<file path="config.mk">
export PLATFORM = ihp-sg13g2
export DESIGN_NAME = udp_tx_packetizer
export DESIGN_NICKNAME = d
export VERILOG_FILES = /design/src/rtl/udp_tx_packetizer.sv
export SDC_FILE = /design/constraint.sdc
export NUM_CORES = 1
export LEC_CHECK = 0
export BUFFER_PORTS_ARGS = -buffer_cell sg13g2_buf_2
export CAP_MARGIN = 20
export CORE_MARGIN = 30
export CORE_UTILIZATION = 60
export CTS_CLUSTER_SIZE = 7
export DETAILED_ROUTE_END_ITERATION = 8
export PLACE_DENSITY = 0.82
export SLEW_MARGIN = 0
export SYNTH_ARGS = -nofsm -noshare
export SYNTH_HDL_FRONTEND = slang
export SYNTH_SLANG_ARGS = --single-unit
export TNS_END_PERCENT = 10
</file>
<file path="constraint.sdc">
create_clock -name clk -period 2.6 [get_ports clk]
set_input_delay 0.52 -clock clk [delete_from_list [all_inputs] [get_ports clk]]
set_output_delay 0.52 -clock clk [all_outputs]
set_load 0.02 [all_outputs]
</file>
<file path="src/rtl/udp_tx_packetizer.sv">
// udp_tx_packetizer
//  Collects bytes from the 1410 peripheral stream into one buffer and sends
//  them as a UDP datagram (header handshake, then payload beats) when the
//  buffer fills, when flush is raised with data pending, or after an idle gap.
//
//  Optional build macro: UDP_SEQ_HEADER_EN
//   defined   - every payload starts with a 16-bit big-endian sequence number
//               (two extra beats), incremented after each completed datagram.
//   undefined - payload is exactly the buffered bytes.
//
//  Ports
//   clk, reset_n                      clock, asynchronous active-low reset
//   local_ip/remote_ip/src_port/dst_port  header config, latched on send
//   in_tdata/in_tvalid/in_tready      byte input handshake
//   flush                             send pending bytes now
//   tx_udp_hdr_*                      UDP header channel (source side)
//   tx_udp_payload_axis_*             UDP payload byte stream (source side)
//   busy                              datagram in progress (HDR or DATA)
//   dgram_count                       completed datagrams, wrapping
`timescale 1ns/1ps
module udp_tx_packetizer #(
  parameter int MAX_PAYLOAD  = 64,
  parameter int IDLE_TIMEOUT = 1000,
  parameter int ADDR_W       = 10
) (
  input  logic        clk,
  input  logic        reset_n,
  input  logic [31:0] local_ip,
  input  logic [31:0] remote_ip,
  input  logic [15:0] src_port,
  input  logic [15:0] dst_port,
  input  logic [7:0]  in_tdata,
  input  logic        in_tvalid,
  output logic        in_tready,
  input  logic        flush,
  output logic        tx_udp_hdr_valid,
  input  logic        tx_udp_hdr_ready,
  output logic [31:0] tx_udp_ip_source_ip,
  output logic [31:0] tx_udp_ip_dest_ip,
  output logic [15:0] tx_udp_source_port,
  output logic [15:0] tx_udp_dest_port,
  output logic [7:0]  tx_udp_payload_axis_tdata,
  output logic        tx_udp_payload_axis_tvalid,
  input  logic        tx_udp_payload_axis_tready,
  output logic        tx_udp_payload_axis_tlast,
  output logic        busy,
  output logic [15:0] dgram_count
);

  localparam int CNT_W  = ADDR_W + 2;
  localparam int BUF_AW = (MAX_PAYLOAD > 1) ? $clog2(MAX_PAYLOAD) : 1;
`ifdef UDP_SEQ_HEADER_EN
  localparam int PREFIX = 2;
`else
  localparam int PREFIX = 0;
`endif
  localparam logic [CNT_W-1:0] MAX_CNT  = CNT_W'(MAX_PAYLOAD);
  // Added to len to get the index of the final beat (len + PREFIX - 1).
  localparam logic [CNT_W-1:0] LAST_OFS = CNT_W'(PREFIX - 1);
  localparam logic [31:0]      IDLE_LIM = 32'(IDLE_TIMEOUT);

  typedef enum logic [1:0] {S_FILL, S_HDR, S_DATA} state_t;

  state_t           r_state, w_state_nxt;
  logic [CNT_W-1:0] r_count, r_len, r_rd;
  logic [31:0]      r_idle;
  logic             r_live;
  logic [7:0]       r_buf [0:MAX_PAYLOAD-1];
  logic [31:0]      r_src_ip, r_dst_ip;
  logic [15:0]      r_src_port, r_dst_port;
  logic [15:0]      r_dgram_count;

  logic             w_accept, w_trigger, w_beat, w_last, w_tvalid;
  logic [CNT_W-1:0] w_count_post;
  logic [7:0]       w_byte;

  // r_live keeps in_tready low while reset is held and for the partial
  // cycle after release, so every output reads 0 during reset.
  assign in_tready    = r_live && (r_state == S_FILL) && (r_count < MAX_CNT);
  assign w_accept     = in_tvalid && in_tready;
  assign w_count_post = r_count + CNT_W'(w_accept);

  // Send decision uses the count including this cycle's byte, so a flush
  // alongside a byte carries that byte in the datagram.
  assign w_trigger = (r_state == S_FILL) &&
                     ((w_count_post == MAX_CNT) ||
                      (flush && (w_count_post != '0)) ||
                      ((IDLE_TIMEOUT != 0) && (r_count != '0) && (r_idle == IDLE_LIM)));

  assign w_tvalid = (r_state == S_DATA);
  assign w_last   = (r_rd == r_len + LAST_OFS);
  assign w_beat   = w_tvalid && tx_udp_payload_axis_tready;

`ifdef UDP_SEQ_HEADER_EN
  logic [15:0]       r_seq;
  logic [BUF_AW-1:0] w_buf_idx;

  always_comb begin
    w_buf_idx = BUF_AW'(r_rd - CNT_W'(2));
    if (r_rd == '0)
      w_byte = r_seq[15:8];
    else if (r_rd == CNT_W'(1))
      w_byte = r_seq[7:0];
    else
      w_byte = r_buf[w_buf_idx];
  end

  always_ff @(posedge clk or negedge reset_n) begin
    if (!reset_n)
      r_seq <= '0;
    else if (w_beat && w_last)
      r_seq <= r_seq + 16'd1;
  end
`else
  assign w_byte = r_buf[r_rd[BUF_AW-1:0]];
`endif

  assign tx_udp_hdr_valid           = (r_state == S_HDR);
  assign tx_udp_ip_source_ip        = r_src_ip;
  assign tx_udp_ip_dest_ip          = r_dst_ip;
  assign tx_udp_source_port         = r_src_port;
  assign tx_udp_dest_port           = r_dst_port;
  assign tx_udp_payload_axis_tvalid = w_tvalid;
  // Masked so tdata reads 0 outside DATA, including during reset.
  assign tx_udp_payload_axis_tdata  = w_tvalid ? w_byte : 8'h00;
  assign tx_udp_payload_axis_tlast  = w_tvalid && w_last;
  assign busy                       = (r_state != S_FILL);
  assign dgram_count                = r_dgram_count;

  always_ff @(posedge clk or negedge reset_n) begin
    if (!reset_n)
      r_state <= S_FILL;
    else
      r_state <= w_state_nxt;
  end

  always_comb begin
    w_state_nxt = r_state;
    case (r_state)
      S_FILL:  if (w_trigger) w_state_nxt = S_HDR;
      S_HDR:   if (tx_udp_hdr_ready) w_state_nxt = S_DATA;
      S_DATA:  if (w_beat && w_last) w_state_nxt = S_FILL;
      default: w_state_nxt = S_FILL;
    endcase
  end

  // Buffer is LUT RAM: no reset, asynchronous read above.
  always_ff @(posedge clk) begin
    if (w_accept)
      r_buf[r_count[BUF_AW-1:0]] <= in_tdata;
  end

  always_ff @(posedge clk or negedge reset_n) begin
    if (!reset_n) begin
      r_live        <= 1'b0;
      r_count       <= '0;
      r_len         <= '0;
      r_rd          <= '0;
      r_idle        <= '0;
      r_src_ip      <= '0;
      r_dst_ip      <= '0;
      r_src_port    <= '0;
      r_dst_port    <= '0;
      r_dgram_count <= '0;
    end else begin
      r_live <= 1'b1;
      case (r_state)
        S_FILL: begin
          r_count <= w_count_post;
          if (w_trigger) begin
            r_len      <= w_count_post;
            r_idle     <= '0;
            r_src_ip   <= local_ip;
            r_dst_ip   <= remote_ip;
            r_src_port <= src_port;
            r_dst_port <= dst_port;
          end else if (w_accept || (r_count == '0)) begin
            r_idle <= '0;
          end else begin
            r_idle <= r_idle + 32'd1;
          end
        end
        S_HDR: begin
          if (tx_udp_hdr_ready)
            r_rd <= '0;
        end
        S_DATA: begin
          if (w_beat) begin
            if (w_last) begin
              r_count       <= '0;
              r_dgram_count <= r_dgram_count + 16'd1;
            end else begin
              r_rd <= r_rd + CNT_W'(1);
            end
          end
        end
        default: ;
      endcase
    end
  end

endmodule

</file>
Yosys cells after proc, flatten, opt, wreduce, memory -nomap -nowiden
Memory sizes are Yosys's and may differ from the RTL's.
Cells that the tools add are included.
{"block": "word_totals", "reg_bits": 183, "ram_bits": 512, "input_bits": 110, "out_inout_bits": 125, "elab_cells": 69, "n_memories": 1}
{"block": "op_classes", "n_addsub": 5, "magnitude_cmp": 1, "n_eq_ne": 11, "mux": 16, "n_reduce_logical": 24}
{"memory": "r_buf", "depth": 64, "word_bits": 8, "read_ports": 1, "rd_ports_with_merged_regs": 0, "write_ports": 1, "line": "68", "rtl": "logic [7:0] r_buf [0:MAX_PAYLOAD-1];"}
{"op": "32-bit two-way mux", "count": 2}
{"op": "12-bit two-way mux", "count": 5}
{"op": "12-bit case mux with 2 select lines", "count": 2}
{"op": "32-bit by 1-bit adder with 32-bit output, second input constant", "count": 1}
{"op": "32-bit by 10-bit == test with 1-bit output, second input constant", "count": 1}
{"op": "12-bit nonzero test", "count": 2}
{"op": "16-bit by 1-bit adder with 16-bit output, second input constant", "count": 1}
{"op": "12-bit by 1-bit adder with 12-bit output", "count": 1}
{"op": "12-bit by 1-bit adder with 12-bit output, second input constant", "count": 1}
{"op": "12-bit adder, second input constant", "count": 1}
{"op": "12-bit == test", "count": 1}
{"op": "12-bit by 7-bit == test with 1-bit output, second input constant", "count": 1}
{"op": "12-bit zero test", "count": 1}
{"op": "12-bit by 7-bit less-than comparator with 1-bit output, second input constant", "count": 1}
{"op": "1-bit logical AND", "count": 9}
{"op": "3-bit AND reduction", "count": 3}
{"op": "8-bit two-way mux", "count": 1}
{"op": "2-bit != test, second input constant", "count": 4}
{"op": "2-bit two-way mux", "count": 3}
{"op": "2-bit case mux with 3 select lines", "count": 1}
{"op": "2-bit nonzero test", "count": 3}
{"op": "2-bit by 1-bit != test with 1-bit output, second input constant", "count": 2}
{"op": "4-bit AND reduction", "count": 1}
{"op": "1-bit logical OR", "count": 3}
{"op": "other kinds (5)", "count": 6}

Longest topological paths before layout
Gate-level depths: netlist of the first run.
{"block": "logic_depth", "depth_word": 12, "ltp_mapped": 13}

Least setup slack after synthesis of the first run
Ideal clock, no wire load.
{"block": "synth_timing", "kind": "register to output", "startpoint": "reg r_rd[2]", "endpoint": "out tx_udp_payload_axis_tdata[1]", "t_arrival_ns": 1.525, "t_required_ns": 2.080, "slack_ns": 0.555, "stages_incl_launch_ff": 8, "n_path_buf": 3, "path_cell_list": "dfrbpq_1 buf_2 buf_4 buf_1 mux4_1 mux4_1 mux4_1 and2_1"}
{"block": "synth_between", "elab_chain_cells": 2}
{"element": "start, declared", "line": "65", "rtl": "logic [CNT_W-1:0] r_count, r_len, r_rd;"}
{"element": "start signal, assigned", "line": "193", "rtl": "r_rd <= r_rd + CNT_W'(1);"}
{"element": "memory 64 x 8 bit"}
{"element": "8-bit two-way mux", "line": "125", "rtl": "assign tx_udp_payload_axis_tdata = w_tvalid ? w_byte : 8'h00;"}
{"element": "end, declared", "line": "42", "rtl": "output logic [7:0] tx_udp_payload_axis_tdata,"}
No other way between the ends.

Worst setup path after layout of the first run
{"block": "layout_timing", "startpoint": "reg r_rd[2]", "endpoint": "out tx_udp_payload_axis_tdata[0]"}
The elaborated chain is that of the path after synthesis.

==> results of run 1 <==
[repair_timing]
action | 4_1_cts | 5_1_grt
setup buffers | 0 | 0
gates resized for setup | 16 | 42
pin swaps | 2 | 7
setup endpoints to repair | 7 | 8
[cells in the mapped netlist, drive strengths merged (14+ instances only)]
library cell,number
nor2,101
o21ai,52
mux2,636
nand2,65
nand3,27
nor3,16
xnor2,38
buf,269
dfrbpq,695
nand4,14
nand2b,22
nor4,16
nor2b,21
mux4,154
xor2,24
and2,22
a21oi,25
[critical path: stages (launching register included)]
cell and delay (ps):
dfrbpq_1 210, buf_8 110, buf_4 160, mux4_1 280, nor3_1 140, nor3_1 80, a221oi_1 350, nor3_2 130
buf_2 130
[layout by cell type (no fill, tap or decap), types with 2 or more instances in the layout]
| cell | instances |
|---|---|
| a21o_1 | 2 |
| a21oi_1 | 18 |
| a21oi_2 | 7 |
| a221oi_1 | 2 |
| a22oi_1 | 6 |
| and2_1 | 21 |
| and3_1 | 10 |
| and4_1 | 9 |
| buf_1 | 232 |
| buf_16 | 130 |
| buf_2 | 269 |
| buf_4 | 18 |
| buf_8 | 17 |
| dfrbpq_1 | 693 |
| dfrbpq_2 | 2 |
| inv_1 | 12 |
| mux2_1 | 634 |
| mux2_2 | 2 |
| mux4_1 | 154 |
| nand2_1 | 63 |
| nand2_2 | 2 |
| nand2b_1 | 22 |
| nand3_1 | 27 |
| nand3b_1 | 5 |
| nand4_1 | 14 |
| nor2_1 | 92 |
| nor2_2 | 9 |
| nor2b_1 | 21 |
| nor3_1 | 11 |
| nor3_2 | 5 |
| nor4_1 | 12 |
| nor4_2 | 4 |
| o21ai_1 | 52 |
| or2_1 | 9 |
| or3_1 | 3 |
| or4_1 | 4 |
| tiehi | 513 |
| xnor2_1 | 38 |
| xor2_1 | 24 |
[area by class of cell]
cell class	count	area share
clock buffer	130	0.0833
timing repair buffer	536	0.0676
inverter	13	0.00102
multi-input combinational	1283	0.315
tie	513	0.0526
sequential	695	0.481
[how the worst max path moves through the flow]
stage / startpoint / to / slack, ps / cells past startpoint
6_report: r_rd[2] / tx_udp_payload_axis_tdata[0] / 140 / 8
3_5_place_dp: in_tvalid / tx_udp_ip_source_ip[27] / 230 / 10
4_1_cts: r_rd[1] / tx_udp_payload_axis_tdata[2] / 10 / 8
2_1_floorplan: r_rd[2] / tx_udp_payload_axis_tdata[1] / 550 / 7
3_3_place_gp: in_tvalid / tx_udp_ip_dest_ip[28] / 250 / 10
5_1_grt: r_rd[2] / tx_udp_payload_axis_tdata[5] / -30 / 9
[state kept, by name (all words and copies together) (netlist names)]
register	flops
tx_udp_ip_dest_ip	32
tx_udp_source_port	16
r_buf	512
r_state	2
r_len	12
r_count	12
r_live	1
r_rd	12
r_idle	32
tx_udp_ip_source_ip	32
dgram_count	16
tx_udp_dest_port	16
[through the flow]
step | instances | instance area, sq um
6_report | 3170 | 70800
5_1_grt | 3170 | 70800
4_1_cts | 3170 | 70600
3_5_place_dp | 3040 | 64600
3_3_place_gp | 3040 | 64600
2_1_floorplan | 2773 | 63100
[report_power, final]
group          total [mW]  internal (mW)  switching [mW]
Clock                10.6           7.24            3.35
Combinational        6.70           3.63            3.07
Sequential           17.1           16.6           0.572
[metal layers]
metal	vias up	share of wire
Metal4	17	0.031
Metal1	10100	-
Metal3	510	0.44
Metal2	9658	0.52
Metal5	-	0.0022
[kinds of logic after synthesis]
| kind of cell | Yosys count | synth area share |
|---|---|---|
| flops | 695 | 0.574 |
| buf+inv | 282 | 0.0515 |
| simple gates | 344 | 0.0525 |
| compound gates | 87 | 0.0139 |
| xor+xnor | 62 | 0.0152 |
| other cells | 1 | 0.000122 |
| mux | 790 | 0.293 |
==> summary.txt, run 1 <==
GRT Metal3 Usage = 0.168
Share of layout cells above drive strength 1 = 0.147
Reg2reg path depth = 9
Chip Width = 375 um
Seq/Total Area, Yosys = 0.574
Metal2 Use GR = 0.255
Synth Instances = 2261
Final GP Congestion = 0.602
# diodes = 0
DRT Pass-1 Iters = 5
Largest net degree at the start of global routing = 17
Worst VDD drop = 0.00609 V
First-pass GRT wire length = 172000 um
TritonCTS clock tree = built
Worst slew pin tran = 502 ps
Hold Path Depth = 1
Reg clk slew, reported paths = 20 ps
Power Total = 34.4 mW
Hold path start = dgram_count[15]
Setup repair after global routing missed its margin = true
Dpl ws = 229 ps
Fillers = 3669
Final setup viols = 0
Fin Hold WS = 279 ps
FF+latch count, synth = 695
Metal2 WL = 60300 um
Initial Util = 0.603
Metal4 Resource Use GR = 0.00278
Num CTS Buffers = 117
Remaining global-route overflow = 0
Final design utilization = 0.719
Gr usage total = 0.104
Top FF cell, synth = dfrbpq_1
Ranking of synthesized cells by area = dfrbpq_1, mux2_1, mux4_1, buf_1, buf_2
Critical path fanouts, max = 8
CORE AREA = 98500 sq um
Metal3 wire len = 51400 um
Multi-input logic area = 22300 sq um
Post-synth top area share = 0.574
Slew Limit Headroom = 0.800
FF-to-FF End = tx_udp_dest_port[10]
Crit path DAT = 1940 ps
WHS Endpoint = dgram_count[15]
Seq. cell area = 34100 sq um
Worst Clk Skew = 10.4 ps
DRT antenna net count = 0
Clk buf depth = 3
Violated checks = fanout limit
Root buffer cell = buf_16
HPWL Detailed = 85500 um
Area Overhead vs Synth = 19.3%
CP startpoint kind = flop
Vias in the first global route = 21600
Wire length on Metal4 = 3600 um
Max Freq = 406 MHz
Die ar. = 140000 sq um
Tap cells = 0
Tmin final = 2460 ps
Ys Warns = 1
DR iter-0 viols = 1079
Clock sink count = 695
CP Capture Type = output port
DR DRC count = 0
Crit path kind = flop to output port
Max Cap Violations = 0
Die Height = 375 um
Mapped Area = 59400 sq um
R2r setup slk = 460 ps
Hold Path Class = flop to flop
Depth of the CTS H-tree = 4
PortBufs = 234
CTS Hold Bufs = 0
Lkg Pwr = 2320 nW
Routed len/inst = 36.4 um
Post-synthesis cell type count = 39
Worst skew pair latency = 350 ps
Avg Vias per Cell = 6.40
Status = finished, violations left
IO Pins = 235
Vias post-DR = 20300
Final worst path period share = 0.947
CP Data Required Time = 2080 ps
PD cells = 486 nW/um^2
Max Slew Vio Count = 0
GR peak layer = Metal2
Yosys top cell by area = dfrbpq_1
WL final = 116000 um
Avg Inst Size Synth = 26.3 sq um
Hold Vio Cnt, Final = 0
Total Neg Setup Slack = 0 ps
Max-fanout violation count = 1
Nets = 3269
RR Startpoint = r_idle[5]
Initial antenna violation count = 0
Fin worst setup slack = 139 ps
Row cnt = 83
(Power assumes the default switching activity.)
==> inputs of run 2 (changes only) <==
--- a/config.mk
+++ b/config.mk
@@ -8,10 +8,9 @@
 export BUFFER_PORTS_ARGS = -buffer_cell sg13g2_buf_2
 export CAP_MARGIN = 20
 export CORE_MARGIN = 30
-export CORE_UTILIZATION = 60
+export CORE_UTILIZATION = 30
 export CTS_CLUSTER_SIZE = 7
 export DETAILED_ROUTE_END_ITERATION = 8
-export PLACE_DENSITY = 0.82
 export SLEW_MARGIN = 0
 export SYNTH_ARGS = -nofsm -noshare
 export SYNTH_HDL_FRONTEND = slang
==> run 2 against run 1 <==
- register-to-register slack improved by 60 ps
- sequential power barely moved
- the flow still finishes with violations (fanout limit)
- maximum frequency fell by 0.43%
- first-iteration DRC count fell by 33%
- final area rose by 0.48%
- flip-flop and latch count did not move
- routed wire length rose by 1.5%
- sequential share of layout area fell by 0.23 points
- total power rose by 0.47%
- non-clock buffer count rose by 3
- via count fell by 5.5%
==> summary.txt, run 2 (synthesized netlist as in run 1, its figures left out) <==
PD cells = 486 nW/um^2 (about the same)
Crit path max-delay cell type = mux4_1 (was a221oi_1)
Slew Limit Headroom = 0.778 (was 0.800)
Clock sink count = 695 (unchanged)
Depth of the CTS H-tree = 4 (unchanged)
TritonCTS clock tree = built (unchanged)
Max Freq = 405 MHz (was 406 MHz)
Final worst path period share = 0.951 (was 0.947)
Row cnt = 117 (was 83)
Metal2 WL = 55500 um (was 60300 um)
Critical path fanouts, max = 8 (unchanged)
Largest net degree at the start of global routing = 17 (unchanged)
Root buffer cell = buf_16 (unchanged)
Final setup viols = 0 (unchanged)
Avg Vias per Cell = 6.04 (was 6.40)
Initial antenna violation count = 0 (unchanged)
Wire length on Metal4 = 1290 um (was 3600 um)
Area Overhead vs Synth = 19.9% (was 19.3%)
R2r setup slk = 520 ps (was 460 ps)
Hold Vio Cnt, Final = 0 (unchanged)
HPWL Detailed = 87100 um (was 85500 um)
WHS Endpoint = dgram_count[15] (unchanged)
Reg clk slew, reported paths = 20 ps (about the same)
Worst skew pair latency = 350 ps (about the same)
DRT Pass-1 Iters = 4 (was 5)
Power Total = 34.6 mW (was 34.4 mW)
Most frequent cells in the layout = dfrbpq_1, mux2_1, tiehi, buf_2, buf_1 (unchanged)
Clk buf depth = 3 (unchanged)
Tap cells = 0 (unchanged)
Die ar. = 255000 sq um (was 140000 sq um)
Max-fanout violation count = 1 (unchanged)
FF-to-FF End = tx_udp_ip_dest_ip[3] (was tx_udp_dest_port[10])
Initial Util = 0.302 (was 0.603)
Fin worst setup slack = 128 ps (was 139 ps)
Metal3 wire len = 60500 um (was 51400 um)
CP Data Required Time = 2080 ps (about the same)
Hold path start = dgram_count[15] (unchanged)
# diodes = 0 (unchanged)
Gr usage total = 0.0584 (was 0.104)
CP startpoint kind = flop (unchanged)
Max Slew Vio Count = 0 (unchanged)
Dpl ws = 233 ps (was 229 ps)
Share of layout cells above drive strength 1 = 0.151 (was 0.147)
Reg2reg path depth = 9 (unchanged)
Lkg Pwr = 8350 nW (was 2320 nW)
DR iter-0 viols = 718 (was 1079)
Worst Clk Skew = 9.49 ps (was 10.4 ps)
First-pass GRT wire length = 171000 um (was 172000 um)
Die Height = 505 um (was 375 um)
CORE AREA = 197000 sq um (was 98500 sq um)
Fin Hold WS = 274 ps (was 279 ps)
Commonest non-fill, non-tap cell in the layout = dfrbpq_1 (unchanged)
Tmin final = 2470 ps (was 2460 ps)
DR DRC count = 0 (unchanged)
Max Cap Violations = 0 (unchanged)
Vias in the first global route = 21000 (was 21600)
Hold Path Depth = 1 (unchanged)
Crit path kind = flop to output port (unchanged)
Cell mode on critical path = buf_4 (was nor3_1)
Setup repair after global routing missed its margin = true (unchanged)
Nets = 3272 (was 3269)
Worst slew pin tran = 557 ps (was 502 ps)
WL final = 117000 um (was 116000 um)
Chip Width = 505 um (was 375 um)
Vias post-DR = 19200 (was 20300)
Max incr delay on CP = 250 ps (was 350 ps)
Remaining global-route overflow = 0 (unchanged)
Max reg flops = 512 (unchanged)
IO Pins = 235 (unchanged)
RR Startpoint = r_count[0] (was r_idle[5])
Status = finished, violations left (unchanged)
Final GP Congestion = 0.588 (was 0.602)
Violated checks = fanout limit (unchanged)
CTS Hold Bufs = 0 (unchanged)
Hold Path Class = flop to flop (unchanged)
Num CTS Buffers = 117 (unchanged)
DRT antenna net count = 0 (unchanged)
Crit-path cells = buf_4 > buf_4 > buf_8 > buf_1 > mux4_1 > mux4_1 > o21ai_1 > a21oi_2 > buf_4 (was buf_8 > buf_4 > mux4_1 > nor3_1 > nor3_1 > a221oi_1 > nor3_2 > buf_2)
Worst VDD drop = 0.0104 V (was 0.00609 V)
PortBufs = 234 (unchanged)
Routed len/inst = 37.0 um (was 36.4 um)
Crit path DAT = 1950 ps (was 1940 ps)
CP Capture Type = output port (unchanged)
Final design utilization = 0.362 (was 0.719)
==> run 2: changes by cell type in the layout (fill, tap and decap cells not counted), moves of 2 or more <==
cell      delta
dfrbpq_1     -2
nand2_1      -2
nand2_2      +2
buf_1        -4
dfrbpq_2     +2
buf_8        +7
buf_16       +5
buf_2        -6
==> run 2: how the worst max path moves through the flow <==
stage,start,to,slack (ps),cells past startpoint
finish,r_rd[2],tx_udp_payload_axis_tdata[5],130,9
detailed placement,r_rd[2],tx_udp_payload_axis_tdata[7],230,8
CTS,r_rd[2],tx_udp_payload_axis_tdata[5],-30,9
global route,r_rd[2],tx_udp_payload_axis_tdata[5],-30,9
global placement,r_rd[2],tx_udp_payload_axis_tdata[7],220,8
floorplan,r_rd[2],tx_udp_payload_axis_tdata[1],550,7
==> run 2: through the flow <==
| stage | area, sq um | std cells | setup TNS [ps] |
|---|---|---|---|
| 2_1_floorplan | 63100 | 2773 | 0 |
| 3_3_place_gp | 64800 | 3035 | 0 |
| 3_5_place_dp | 64800 | 3035 | 0 |
| 4_1_cts | 70800 | 3165 | -25.3 |
| 5_1_grt | 71200 | 3173 | -98.6 |
| 6_report | 71200 | 3173 | 0 |
==> run 2: repair_timing <==
item | in CTS | in global routing
gates resized for setup | 22 | 38
pin swaps | 3 | 6
setup endpoints to repair | 8 | 8
setup buffers | 0 | 8
hold endpoints to repair | 0 | 0
==> run 2: cell type report <==
class	count	area, sq um
Clock buffer	130	5900
Tie cell	513	3720
Timing Repair Buffer	539	5110
Fill cell	11700	125000
Sequential cell	695	34100
Inverter	13	74.4
Multi-Input combinational cell	1283	22300
==> run 2: layer usage <==
layer	vias up	global-route usage	share of wire
Metal3	137	0.109	0.52
Metal4	0	0.000403	0.011
Metal1	10100	-	-
Metal5	-	0	0
Metal2	8920	0.125	0.47
==> run 2: where the power goes <==
part	switching (mW)	internal, mW
clock network	3.40	7.24
registers	0.540	16.6
logic	3.07	3.77
total	7.01	27.6
==> run 2: critical path, delay by kind of cell (launching register included) <==
kind	cells	cell delay, ps
buffers and inverters	5	670
muxes	2	460
DFF	1	200
AOI/OAI and AO/OA	2	290
==> inputs of run 3 (changes only) <==
==> constraint.sdc (replaced) <==
create_clock -name clk -period 2.8 [get_ports clk]
set_input_delay 0.56 -clock clk [delete_from_list [all_inputs] [get_ports clk]]
set_output_delay 0.56 -clock clk [all_outputs]
set_load 0.02 [all_outputs]
==> run 3 against run 2 <==
- the flow still finishes with violations (fanout limit)
- flip-flop and latch count stayed put
- total power down 7.8%
- via count about the same
- combinational power shrank 10%
- utilization shrank 0.25 points
- non-clock buffer count down 4
- clock-buffer cell count unchanged
- hold slack gained 5.8 ps
- global-route usage is essentially flat
- clock skew rose by 22 ps
- sequential power decreased by 7%
- critical path type unchanged
==> summary.txt, run 3 (synthesized netlist as in run 1, its figures left out) <==
Max incr delay on CP = 270 ps (was 250 ps)
Final setup viols = 0 (unchanged)
CP startpoint kind = flop (unchanged)
Power Total = 31.9 mW (was 34.6 mW)
CP startpoint = r_rd[0] (was r_rd[2])
RR Startpoint = r_rd[1] (was r_count[0])
Crit-path cells = buf_4 > buf_1 > mux4_1 > a21oi_2 > mux4_1 > nand2_1 > o21ai_1 > nor2_2 > buf_2 (was buf_4 > buf_4 > buf_8 > buf_1 > mux4_1 > mux4_1 > o21ai_1 > a21oi_2 > buf_4)
Vias in the first global route = 21000 (about the same)
Fillers = 11800 (was 11700)
Vias post-DR = 19200 (about the same)
DRT antenna net count = 0 (unchanged)
Tap cells = 0 (unchanged)
Routed len/inst = 36.8 um (was 37.0 um)
Avg Vias per Cell = 6.04 (about the same)
Fin worst setup slack = 223 ps (was 128 ps)
Multi-input logic area = 22300 sq um (about the same)
Clock sink count = 695 (unchanged)
Post-CTS setup buffer count = 0 (unchanged)
Max Cap Violations = 0 (unchanged)
Largest net degree at the start of global routing = 17 (unchanged)
TritonCTS clock tree = built (unchanged)
PD cells = 451 nW/um^2 (was 486 nW/um^2)
CP Capture Type = output port (unchanged)
Chip Width = 505 um (unchanged)
Max-fanout violation count = 1 (unchanged)
Setup repair after global routing missed its margin = true (unchanged)
Area Overhead vs Synth = 19.1% (was 19.9%)
CP Data Required Time = 2240 ps (was 2080 ps)
Fin Hold WS = 280 ps (was 274 ps)
Worst skew pair latency = 360 ps (was 350 ps)
Family with the most delay on the worst path = multiplexers (was buffers and inverters)
Status = finished, violations left (unchanged)
Die ar. = 255000 sq um (unchanged)
Lkg Pwr = 8360 nW (was 8350 nW)
Crit path to = tx_udp_payload_axis_tdata[6] (was tx_udp_payload_axis_tdata[5])
Slew Limit Headroom = 0.786 (was 0.778)
Row cnt = 117 (unchanged)
DRT Pass-1 Iters = 4 (unchanged)
PortBufs = 234 (unchanged)
Critical path fanouts, max = 7 (was 8)
Gr usage total = 0.0579 (was 0.0584)
HPWL Detailed = 88500 um (was 87100 um)
Commonest non-fill, non-tap cell in the layout = dfrbpq_1 (unchanged)
Crit path DAT = 2020 ps (was 1950 ps)
Worst Clk Skew = 31.5 ps (was 9.49 ps)
Clk buf depth = 3 (unchanged)
Reg2reg path depth = 10 (was 9)
Initial Util = 0.302 (unchanged)
Dpl ws = 343 ps (was 233 ps)
First-pass GRT wire length = 170000 um (was 171000 um)
DR iter-0 viols = 731 (was 718)
Worst slew pin tran = 535 ps (was 557 ps)
FF-to-FF End = dgram_count[13] (was tx_udp_ip_dest_ip[3])
Hold Path Class = flop to flop (unchanged)
Worst VDD drop = 0.0127 V (was 0.0104 V)
WL final = 117000 um (about the same)
# diodes = 0 (unchanged)
Final GP Congestion = 0.587 (was 0.588)
Violated checks = fanout limit (unchanged)
Hold Vio Cnt, Final = 0 (unchanged)
Total Neg Setup Slack = 0 ps (unchanged)
IO Pins = 235 (unchanged)
Nets = 3268 (was 3272)
CTS Hold Bufs = 0 (unchanged)
Seq. cell area = 34100 sq um (about the same)
Max reg flops = 512 (unchanged)
Final worst path period share = 0.921
Die Height = 505 um (unchanged)
Max Slew Vio Count = 0 (unchanged)
Most frequent cells in the layout = dfrbpq_1, mux2_1, tiehi, buf_2, buf_1 (unchanged)
Crit path kind = flop to output port (unchanged)
Remaining global-route overflow = 0 (unchanged)
Share of layout cells above drive strength 1 = 0.145 (was 0.151)
Levels on crit path = 9 (unchanged)
Tmin final = 2580 ps
Cell mode on critical path = mux4_1 (was buf_4)
DR DRC count = 0 (unchanged)
Root buffer cell = buf_16 (unchanged)
R2r setup slk = 640 ps (was 520 ps)
Max Freq = 388 MHz
Initial antenna violation count = 0 (unchanged)
Final design utilization = 0.360 (was 0.362)
Num CTS Buffers = 117 (unchanged)
CORE AREA = 197000 sq um (unchanged)
Crit path max-delay cell type = mux4_1 (unchanged)
Depth of the CTS H-tree = 4 (unchanged)
Crit path buffers/inverters = 3 (was 5)
Hold path start = dgram_count[15] (unchanged)
Reg clk slew, reported paths = 20 ps (about the same)
run 3: cell types whose count changed in the layout (fill, tap and decap cells not counted), sizes merged:
cell and delta:
buf -4
run 3: report_power, final:
group	internal (mW)	switching [mW]	total, mW
clock	6.72	3.15	9.88
combinational	3.32	2.81	6.13
sequential	15.4	0.511	15.9
run 3: routing by layer:
| metal | wire length (um) | vias to the layer above | GRT usage |
|---|---|---|---|
| Metal2 | 55100 | 8954 | 0.123 |
| Metal1 | - | 10100 | - |
| Metal4 | 797 | 0 | 0.000290 |
| Metal5 | 0 | - | 0 |
| Metal3 | 60700 | 116 | 0.109 |
run 3: timing repair:
item | CTS | global route
endpoints found under the setup margin | 2 | 9
resized for setup | 5 | 22
pin swaps | 0 | 1
run 3: area by class of cell:
type                            count  area share
Sequential cell                   695       0.482
Multi-Input combinational cell   1283       0.315
Clock buffer                      130      0.0834
Timing Repair Buffer              535      0.0660
Tie cell                          513      0.0527
Inverter                           13     0.00105
run 3: per-stage QoR:
stage | area (sq um) | cells
4_1_cts | 70600 | 3169
5_1_grt | 70700 | 3169
2_1_floorplan | 63100 | 2773
3_3_place_gp | 64700 | 3039
6_report | 70700 | 3169
3_5_place_dp | 64700 | 3039
run 3: worst min path at each step:
stage,to,cells after the start,slack (ps)
final,dgram_count[15],1,280
after global placement,dgram_count[15],1,270
after CTS,r_count[10],1,290
after detailed placement,dgram_count[15],1,280
after global routing,tx_udp_ip_dest_ip[17],2,230
after floorplan,r_count[7],1,260
